$ cat config.mk
export PLATFORM = asap7
export DESIGN_NAME = imem_loader_flat
export DESIGN_NICKNAME = d
export VERILOG_FILES = /design/src/rtl/imem_loader_if.sv /design/src/rtl/imem_loader.sv /design/src/flat_wrapper.sv
export SDC_FILE = /design/constraint.sdc
export NUM_CORES = 1
export LEC_CHECK = 0
export BUFFER_PORTS_ARGS = -buffer_cell BUFx2_ASAP7_75t_R
export CAP_MARGIN = 20
export CORE_MARGIN = 1.2
export CORE_UTILIZATION = 40
export CORNER = BC
export CTS_CLUSTER_DIAMETER = 30
export DETAILED_ROUTE_END_ITERATION = 12
export SYNTH_ARGS = -nofsm -noshare
export SYNTH_HDL_FRONTEND = slang
export SYNTH_SLANG_ARGS = --single-unit
$ cat constraint.sdc
# times in ps, capacitances in fF
create_clock -name clk -period 765 [get_ports clk]
set_input_delay 76.5 -clock clk [delete_from_list [all_inputs] [get_ports clk]]
set_output_delay 76.5 -clock clk [all_outputs]
set_load 2 [all_outputs]
$ cat src/rtl/imem_loader_if.sv
// Byte-stream input and word-write output of the boot loader.
// master: the loader side; slave: byte source plus memory array side.
interface imem_loader_if;
  logic        byte_valid;
  logic [7:0]  byte_data;
  logic        byte_ready;
  logic        mem_we;
  logic [31:0] mem_addr;
  logic [31:0] mem_wdata;

  modport master (
    input  byte_valid,
    input  byte_data,
    output byte_ready,
    output mem_we,
    output mem_addr,
    output mem_wdata
  );

  modport slave (
    output byte_valid,
    output byte_data,
    input  byte_ready,
    input  mem_we,
    input  mem_addr,
    input  mem_wdata
  );
endinterface

$ cat src/rtl/imem_loader.sv
// Boot-time program loader: parses LEN_LO, LEN_HI, N*4 payload bytes, CSUM
// from a byte stream and writes little-endian 32-bit words to instruction
// memory, holding the CPU in reset while the load is in progress.
module imem_loader #(
  parameter int unsigned WORDS = 4096
) (
  input  logic          clk,
  input  logic          rst,
  input  logic          start,
  imem_loader_if.master bus,
  output logic          busy,
  output logic          cpu_hold,
  output logic          done,
  output logic          error
);

  // Word index must be able to represent WORDS itself (end-of-frame compare).
  localparam int unsigned IDX_W = $clog2(WORDS + 1);

  typedef enum logic [2:0] {
    IDLE, LEN0, LEN1, DATA, WRITE, CSUM, DONE, ERR
  } state_t;

  state_t           state_q, state_d;
  logic [7:0]       len_lo_q, len_lo_d;
  logic [15:0]      len_q, len_d;
  logic [IDX_W-1:0] word_idx_q, word_idx_d;
  logic [1:0]       byte_idx_q, byte_idx_d;
  logic [7:0]       sum_q, sum_d;
  logic [31:0]      buf_q, buf_d;
  logic             mem_we_q, mem_we_d;
  logic [31:0]      mem_addr_q, mem_addr_d;
  logic [31:0]      mem_wdata_q, mem_wdata_d;
  logic             busy_q, busy_d;
  logic             done_q, done_d;
  logic             error_q, error_d;

  logic             byte_ready;
  logic             xfer;
  logic [15:0]      len_full;
  logic [IDX_W-1:0] word_next;
  logic             start_ok;

  // Ready depends on state only, so the source sees it without a loop.
  always_comb begin
    byte_ready = 1'b0;
    case (state_q)
      LEN0, LEN1, DATA, CSUM: byte_ready = 1'b1;
      default:                byte_ready = 1'b0;
    endcase
  end

  assign xfer      = bus.byte_valid && byte_ready;
  assign len_full  = {bus.byte_data, len_lo_q};
  assign word_next = word_idx_q + 1'b1;
  assign start_ok  = start && ((state_q == IDLE) || (state_q == DONE) || (state_q == ERR));

  // Next-state and datapath update; every register holds unless its state acts.
  always_comb begin
    state_d     = state_q;
    len_lo_d    = len_lo_q;
    len_d       = len_q;
    word_idx_d  = word_idx_q;
    byte_idx_d  = byte_idx_q;
    sum_d       = sum_q;
    buf_d       = buf_q;
    mem_we_d    = 1'b0;
    mem_addr_d  = mem_addr_q;
    mem_wdata_d = mem_wdata_q;
    busy_d      = busy_q;
    done_d      = done_q;
    error_d     = error_q;

    case (state_q)
      IDLE, DONE, ERR: begin
        if (start_ok) begin
          state_d    = LEN0;
          word_idx_d = '0;
          byte_idx_d = '0;
          sum_d      = '0;
          busy_d     = 1'b1;
          done_d     = 1'b0;
          error_d    = 1'b0;
        end
      end
      LEN0: begin
        if (xfer) begin
          len_lo_d = bus.byte_data;
          state_d  = LEN1;
        end
      end
      LEN1: begin
        if (xfer) begin
          len_d = len_full;
          if (32'(len_full) > WORDS) begin
            state_d = ERR;
            busy_d  = 1'b0;
            error_d = 1'b1;
          end else if (len_full == 16'd0) begin
            state_d = CSUM;
          end else begin
            state_d = DATA;
          end
        end
      end
      DATA: begin
        if (xfer) begin
          buf_d[8*byte_idx_q +: 8] = bus.byte_data;
          sum_d      = sum_q + bus.byte_data;
          byte_idx_d = byte_idx_q + 1'b1;
          if (byte_idx_q == 2'd3) begin
            // Write port is loaded on entry to WRITE so it stays stable elsewhere.
            state_d     = WRITE;
            mem_we_d    = 1'b1;
            mem_addr_d  = 32'(word_idx_q) << 2;
            mem_wdata_d = buf_d;
          end
        end
      end
      WRITE: begin
        word_idx_d = word_next;
        byte_idx_d = '0;
        if (32'(word_next) == 32'(len_q)) state_d = CSUM;
        else                              state_d = DATA;
      end
      CSUM: begin
        if (xfer) begin
          busy_d = 1'b0;
          if (bus.byte_data == sum_q) begin
            state_d = DONE;
            done_d  = 1'b1;
          end else begin
            state_d = ERR;
            error_d = 1'b1;
          end
        end
      end
      default: state_d = IDLE;
    endcase
  end

  // State and output registers with synchronous reset.
  always_ff @(posedge clk) begin
    if (rst) begin
      state_q     <= IDLE;
      len_lo_q    <= '0;
      len_q       <= '0;
      word_idx_q  <= '0;
      byte_idx_q  <= '0;
      sum_q       <= '0;
      buf_q       <= '0;
      mem_we_q    <= 1'b0;
      mem_addr_q  <= '0;
      mem_wdata_q <= '0;
      busy_q      <= 1'b0;
      done_q      <= 1'b0;
      error_q     <= 1'b0;
    end else begin
      state_q     <= state_d;
      len_lo_q    <= len_lo_d;
      len_q       <= len_d;
      word_idx_q  <= word_idx_d;
      byte_idx_q  <= byte_idx_d;
      sum_q       <= sum_d;
      buf_q       <= buf_d;
      mem_we_q    <= mem_we_d;
      mem_addr_q  <= mem_addr_d;
      mem_wdata_q <= mem_wdata_d;
      busy_q      <= busy_d;
      done_q      <= done_d;
      error_q     <= error_d;
    end
  end

  assign bus.byte_ready = byte_ready;
  assign bus.mem_we     = mem_we_q;
  assign bus.mem_addr   = mem_addr_q;
  assign bus.mem_wdata  = mem_wdata_q;
  assign busy           = busy_q;
  assign cpu_hold       = busy_q;
  assign done           = done_q;
  assign error          = error_q;

endmodule

$ cat src/flat_wrapper.sv
// flat-port wrapper written by rule: the top's interface ports become plain ports
module imem_loader_flat 
#(
  parameter int unsigned WORDS = 4096
)
  (clk, rst, start, busy, cpu_hold, done, error, bus_byte_valid, bus_byte_data, bus_byte_ready, bus_mem_we, bus_mem_addr, bus_mem_wdata);
  imem_loader_if bus_i ();
  input  logic clk;
  input  logic rst;
  input  logic start;
  output logic busy;
  output logic cpu_hold;
  output logic done;
  output logic error;
  input wire logic [$bits(bus_i.byte_valid)-1:0] bus_byte_valid;
  input wire logic [$bits(bus_i.byte_data)-1:0] bus_byte_data;
  output wire logic [$bits(bus_i.byte_ready)-1:0] bus_byte_ready;
  output wire logic [$bits(bus_i.mem_we)-1:0] bus_mem_we;
  output wire logic [$bits(bus_i.mem_addr)-1:0] bus_mem_addr;
  output wire logic [$bits(bus_i.mem_wdata)-1:0] bus_mem_wdata;
  assign bus_i.byte_valid = bus_byte_valid;
  assign bus_i.byte_data = bus_byte_data;
  assign bus_byte_ready = bus_i.byte_ready;
  assign bus_mem_we = bus_i.mem_we;
  assign bus_mem_addr = bus_i.mem_addr;
  assign bus_mem_wdata = bus_i.mem_wdata;
  imem_loader #(.WORDS(WORDS)) u_core (.clk(clk), .rst(rst), .start(start), .bus(bus_i), .busy(busy), .cpu_hold(cpu_hold), .done(done), .error(error));
endmodule
==> metrics.cfg, run 1 <==
[route]
wl_m3_um=800
ant_nets=0
drt_iter0_markers=153
dr.pass1.iters=4
drc=0
drt-wirelength-per-cell_um=1.97
wl_m2_um=711
routed_wl_mm=1.66
routed-wl-m4_um=106
vias=5824
drt-vias-per-instance=6.92

[worst_hold_path]
hold_path.class=flop to flop

[finish]
diodes=0
nNetsFinal=736
drive_above_1_share=0.349
syn2layout_area_growth_pct=10.9
multi_input_area_um2=43.9
fill_cells=1081
seq_area_um2=35.9

[run]
cap_viol_max_count=0

[floorplan]
coreArea_um2=217
die_area_um2=302
die_w_um=17.4
io_pins=82
die_y_um=17.4
start_util=0.412
rows=54

[place]
numPortBuffers=62
place_congestion=0.535
hpwl_mm=1.15

[timing]
fin_crit_ps=308
fin_setup_tns_ps=0
holdWs_ps=36.2
worst_slew_pin_slew_ps=210
setup_viol=0
rsz0062_at_grt=no
maxSlewHeadroom=0.345
hold_viol=0
finClkSkew_ps=3.43
fmax_mhz=3240
maxSlewViolCount=0
period_share=0.403

[global_routing]
grt_pass1_vias=5379
grt_pass1_wl_mm=2.66
overflow=0
track_usage=0.0674
grt_max_degree=68

[clock_network]
path_clk_slew_ps=11
cts_buffers=17
cts_max_level=4
cts_setup_buffers=0
clock_sinks=123
cts_tree=built
cts_buffer_depth=2
cts_resized=0
cts_hold_buf=0
clock_latency_ps=62
cts_root_buffer=BUFx4

[critical_path]
critical_path.max_fanout=25
startpoint_type=flop
worstSetupPathType=flop to flop
required_ps=812
path_cells=INVx1 -> AND3x1 -> AND2x2 -> NAND2x1 -> NOR2x1 -> AOI211x1
r2r_setup_slack_ps=457
critPathArrivalTime_ps=355
cp_slowest_cell=NAND2x1
cpPeakStageDelay_ps=94
cp-end-kind=flop

[logic_synthesis]
ys_ff_latch=123
syn_area_per_cell_um2=0.128
yosys-top-cells-count=DFFHQNx1, INVx1, NAND2x1, BUFx2, OA211x2
yosysMostFrequentCell=DFFHQNx1
ys_seq_area_frac=0.400
synthCells=698
synthFlopType=DFFHQNx1
synth_top_area_cell=DFFHQNx1
yosys_warnings=1
synth_top_area_frac=0.400
ys_types=38
async_flop_share=0
syn_area_um2=89.6
synthTopCellsByArea=DFFHQNx1, OA211x2, NAND2x1

[run_status]
status=completed

[power]
cellLeakagePower_nw=64.8
p_per_area_nw_per_um2=8410
vdd_drop_max_v=0.00253

-- registers in the layout (all words and copies together), names as in the netlist, 2 cells and up --
register              flops
u_core.bus.mem_wdata     32
u_core.word_idx_q        13
u_core.bus.mem_addr      13
u_core.byte_idx_q         2
u_core.len_lo_q           8
u_core.len_q             16
u_core.state_q            3
u_core.sum_q              8
u_core.buf_q             24
-- where the power goes --
| group | switching, mW | internal, mW |
|---|---|---|
| Sequential | 0.0217 | 0.274 |
| Clock | 0.106 | 0.256 |
| Combinational | 0.0901 | 0.0864 |
-- path summary, 6_finish.rpt --
check / from / end / depth (start not counted)
worst min-delay path: u_core.bus.mem_wdata[9]$_SDFFE_PP0P_ / u_core.bus.mem_wdata[9]$_SDFFE_PP0P_ / 1
worst max register to register: u_core.state_q[1]$_SDFFE_PP0P_ / u_core.bus.mem_wdata[24]$_SDFFE_PP0P_ / 6
worst max-delay path: u_core.state_q[1]$_SDFFE_PP0P_ / u_core.bus.mem_wdata[24]$_SDFFE_PP0P_ / 6
worst min register to register: u_core.bus.mem_wdata[9]$_SDFFE_PP0P_ / u_core.bus.mem_wdata[9]$_SDFFE_PP0P_ / 1
-- placed cells by master (no fill, tap or decap), types with 2 or more instances in the layout --
cell,netlist,final
AND2x2,17,17
AND3x1,12,11
AND3x2,1,2
AND4x1,2,2
AND5x1,3,3
AND5x2,2,2
AO21x1,39,39
AO221x1,2,2
AOI211x1,4,4
AOI21x1,31,31
BUFx10,0,16
BUFx12,0,4
BUFx2,69,64
BUFx24,0,5
BUFx3,6,2
BUFx4f,1,2
DFFHQNx1,123,123
FAx1,3,3
INVx1,86,86
MAJx2,6,6
NAND2x1,80,80
NOR2x1,24,24
OA211x2,69,69
OA21x2,24,24
OAI21x1,10,10
OAI22x1,2,2
OR2x2,7,7
OR3x1,17,17
OR4x1,16,16
TIELOx1,1,19
XNOR2x2,24,24
XOR2x2,7,7
-- cells by family (layout without fill, tap and decap cells) --
kind of cell | count (synthesis) | in the layout | share of synthesized area
adder cells (fa/ha/maj) | 9 | 9 | 0.0156
other | 1 | 19 | 0.000488
flip-flops | 123 | 123 | 0.400
AO/OA/AOI/OAI | 184 | 184 | 0.227
buffers and inverters | 165 | 183 | 0.109
AND/OR/NAND/NOR | 184 | 184 | 0.190
XOR/XNOR | 32 | 32 | 0.0574
-- per-layer routing --
layer	global-route usage	vias up	share of wire
M4	0.0243	59	0.064
M6	0	0	0
M1	-	2318	-
M7	0	-	0
M5	0.0165	0	0.024
M3	0.132	239	0.48
M2	0.156	3208	0.43
-- worst max-delay path: cells and delay by family (launching register included) --
kind,cells,cell delay [ps]
AND/OR/NAND/NOR,4,176
flip-flops,1,67
buffers and inverters,1,31
AO/OA/AOI/OAI,1,14
-- layout make-up --
class	instances	area share
Clock buffer	30	0.0691
Inverter	87	0.0385
Tap cell	108	0.0317
Clock inverter	2	0.00176
Tie cell	19	0.00837
Sequential cell	123	0.361
Timing Repair Buffer	64	0.0473
Multi-Input combinational cell	409	0.442
-- stage by stage --
| stage | std cells | util | total power [mW] | cell area [um^2] | setup slack [ps] |
|---|---|---|---|---|---|
| 3_5_place_dp | 810 | 0.425 | 0.480 | 92.3 | 423 |
| 3_3_place_gp | 810 | 0.425 | 0.478 | 92.3 | 429 |
| 6_report | 842 | 0.457 | 0.835 | 99.3 | 457 |
| 4_1_cts | 842 | 0.457 | 0.837 | 99.3 | 457 |
| 5_1_grt | 842 | 0.457 | 0.856 | 99.3 | 442 |
| 2_1_floorplan | 716 | - | 0.468 | 90.4 | 457 |
Power figures use the tool's default switching activity.
==> run 2, diff against run 1 <==
==> constraint.sdc (replaced) <==
# times in ps, capacitances in fF
create_clock -name clk -period 250 [get_ports clk]
set_input_delay 25 -clock clk [delete_from_list [all_inputs] [get_ports clk]]
set_output_delay 25 -clock clk [all_outputs]
set_load 2 [all_outputs]
==> run 2 against run 1 <==
Effect of this change: the flow now finishes with violations (negative setup slack); power grew to 2.9 times the previous value; worst setup slack lost 460 ps; wire length rose by 3.0%; cell count grew 4.4%; clock power rose to 2.7 times the previous value; first-iteration DRC count decreased by 6.5%; combinational power grew to 3.3 times the previous value; sequential share of layout area decreased by 0.83 points; largest cell class unchanged; critical path depth up 7; largest power group unchanged.
==> metrics.cfg, run 2 (synthesized netlist as in run 1, its figures left out) <==
[run_status]
status=finished with violations
violations=negative setup slack

[critical_path]
cp-end-kind=flop
critical_path.max_fanout=2  ; -92%
required_ps=306  ; -506 ps
startpoint_type=flop
critPathArrivalTime_ps=314  ; -42 ps
worstSetupPathType=flop to flop

[route]
drc=0  ; unchanged
top_layer_used=M5
routed-wl-m4_um=101  ; -4.7%
vias=5881  ; +0.98%
dr.pass1.iters=4  ; unchanged
ant_nets=0  ; unchanged
wl_m3_um=829  ; +3.6%
drt-wirelength-per-cell_um=1.94  ; -1.3%
routed_wl_mm=1.71  ; +3.0%
drt-vias-per-instance=6.69  ; -3.3%
drt_iter0_markers=143  ; -6.5%
wl_m2_um=735  ; +3.4%

[finish]
final_area_um2=102  ; +2.3%
largest_reg_flops=32  ; unchanged
drive_above_1_share=0.380  ; +0.0313
layout_common_cells=DFFHQNx1, INVx1, NAND2x1
fill_cells=1126  ; +4.2%
nNetsFinal=774  ; +5.2%
syn2layout_area_growth_pct=13.5
diodes=0  ; unchanged
final_cell_count_no_fill=879  ; +4.4%
final_common_cell=DFFHQNx1

[timing]
fin_crit_ps=258  ; -50.3 ps
setup_viol=1  ; +1
finClkSkew_ps=3.88  ; +0.453 ps
hold_viol=0  ; unchanged
fin_ws_ps=-8.05  ; -465 ps
period_share=1.03  ; +0.629
rsz0062_at_grt=yes
maxSlewViolCount=0  ; unchanged
fmax_mhz=3880  ; +19%
worst_slew_pin_slew_ps=107  ; -103 ps
maxSlewHeadroom=0.666  ; +0.321

[place]
dp.cells=843  ; +4.1%
hpwl_mm=1.23  ; +7.2%
numPortBuffers=62  ; unchanged
post_dp_cell_area_um2=95.3  ; +3.3%
place_congestion=0.541  ; +1.2%

[power]
p_int_mw=1.76  ; +180%
p_per_area_nw_per_um2=23900  ; +180%
p_comb_frac=0.238  ; +0.027
switching_share=0.278  ; +0.0172
p_seq_frac=0.365  ; +0.010
cellLeakagePower_nw=68.2  ; +5.3%
p_clk_frac=0.397  ; -0.037
p_sw_mw=0.677  ; +210%
vdd_drop_max_v=0.00817  ; +220%

[clock_network]
path_clk_slew_ps=12  ; about the same
cts_buffers=17  ; unchanged
cts_buffer_depth=2  ; unchanged
cts_resized=0  ; unchanged
cts_tree=built
cts_setup_buffers=0  ; unchanged
clock_sinks=123  ; unchanged
cts_max_level=4  ; unchanged
clock_latency_ps=62  ; about the same
cts_root_buffer=BUFx4

[floorplan]
rows=54  ; unchanged
io_pins=82  ; unchanged
start_util=0.412  ; unchanged
die_area_um2=302  ; unchanged
die_w_um=17.4  ; unchanged
coreArea_um2=217  ; unchanged
die_y_um=17.4  ; unchanged

[worst_hold_path]
hold_path.class=input port to flop

[global_routing]
grt_pass1_vias=5565  ; +3.5%
grt_pass1_wl_mm=2.76  ; +4.0%
grt_max_degree=60  ; -12%
track_usage=0.0699  ; +0.00254
overflow=0  ; unchanged

[run]
cap_viol_max_count=0  ; unchanged

-- run 2: layout make-up --
type	instances	area (um^2)	share of cell area
inverters	87	3.82	0.0376
well taps	108	3.15	0.0310
clock inverters	5	0.437	0.00430
tie cells	19	0.831	0.00817
flip-flops and latches	123	35.9	0.353
multi-input cells	409	43.9	0.432
repair buffers	102	8.06	0.0793
clock buffers	26	5.57	0.0548
-- run 2: final timing paths --
path / from / to / slack, ps / cells after the start
min: bus_byte_data[1] / u_core.bus.mem_wdata[25]$_SDFFE_PP0P_ / 1 / 4
max reg2reg: u_core.sum_q[0]$_SDFFE_PP0P_ / u_core.sum_q[6]$_SDFFE_PP0P_ / -8 / 13
min reg2reg: u_core.bus.mem_wdata[13]$_SDFFE_PP0P_ / u_core.bus.mem_wdata[13]$_SDFFE_PP0P_ / 36 / 1
max: u_core.sum_q[0]$_SDFFE_PP0P_ / u_core.sum_q[6]$_SDFFE_PP0P_ / -8 / 13
-- run 2: timing repair --
| action | in CTS | in global routing |
|---|---|---|
| hold endpoints to repair | 18 | 0 |
| cloned | 0 | 0 |
| setup endpoints to repair | 1 | 1 |
| hold buffers | 5 | 0 |
| pin swaps | 0 | 0 |
-- run 2: power groups by stage --
stage	logic (mW)	registers [mW]	clock network (mW)
floorplan	0.533	0.899	0
global placement	0.571	0.911	0
detailed placement	0.574	0.911	0
CTS	0.580	0.889	0.971
global route	0.606	0.891	0.997
finish	0.579	0.888	0.966
-- run 2: worst max-delay path: stages, from the launching register on --
cell and delay [ps]:
DFFHQNx1 40, INVx1 8, NAND2x1 13, FAx1 15
INVx1 13, FAx1 17, INVx1 14, FAx1 20
MAJx2 25, MAJx2 20, XOR2x2 25, OA21x2 16
NOR2x1 7, OA21x2 18
-- run 2: through the flow --
stage	setup TNS, ps	total power, mW	worst slack [ps]	util	hold slack [ps]
after floorplan	-11.6	1.43	-11.6	-	35.1
after global placement	-4.33	1.48	-4.33	0.439	36.1
after detailed placement	-8.63	1.49	-8.63	0.439	36.2
after CTS	-8.51	2.44	-8.51	0.468	0.175
after global routing	-17.3	2.49	-17.3	0.468	1.82
final	-8.05	2.43	-8.05	0.468	1.41
-- run 2: routing by layer --
layer,GRT usage,vias up
M1,-,2394
M2,0.164,3195
M3,0.138,238
M4,0.0212,54
M5,0.0170,0
M6,0,0
M7,0,-
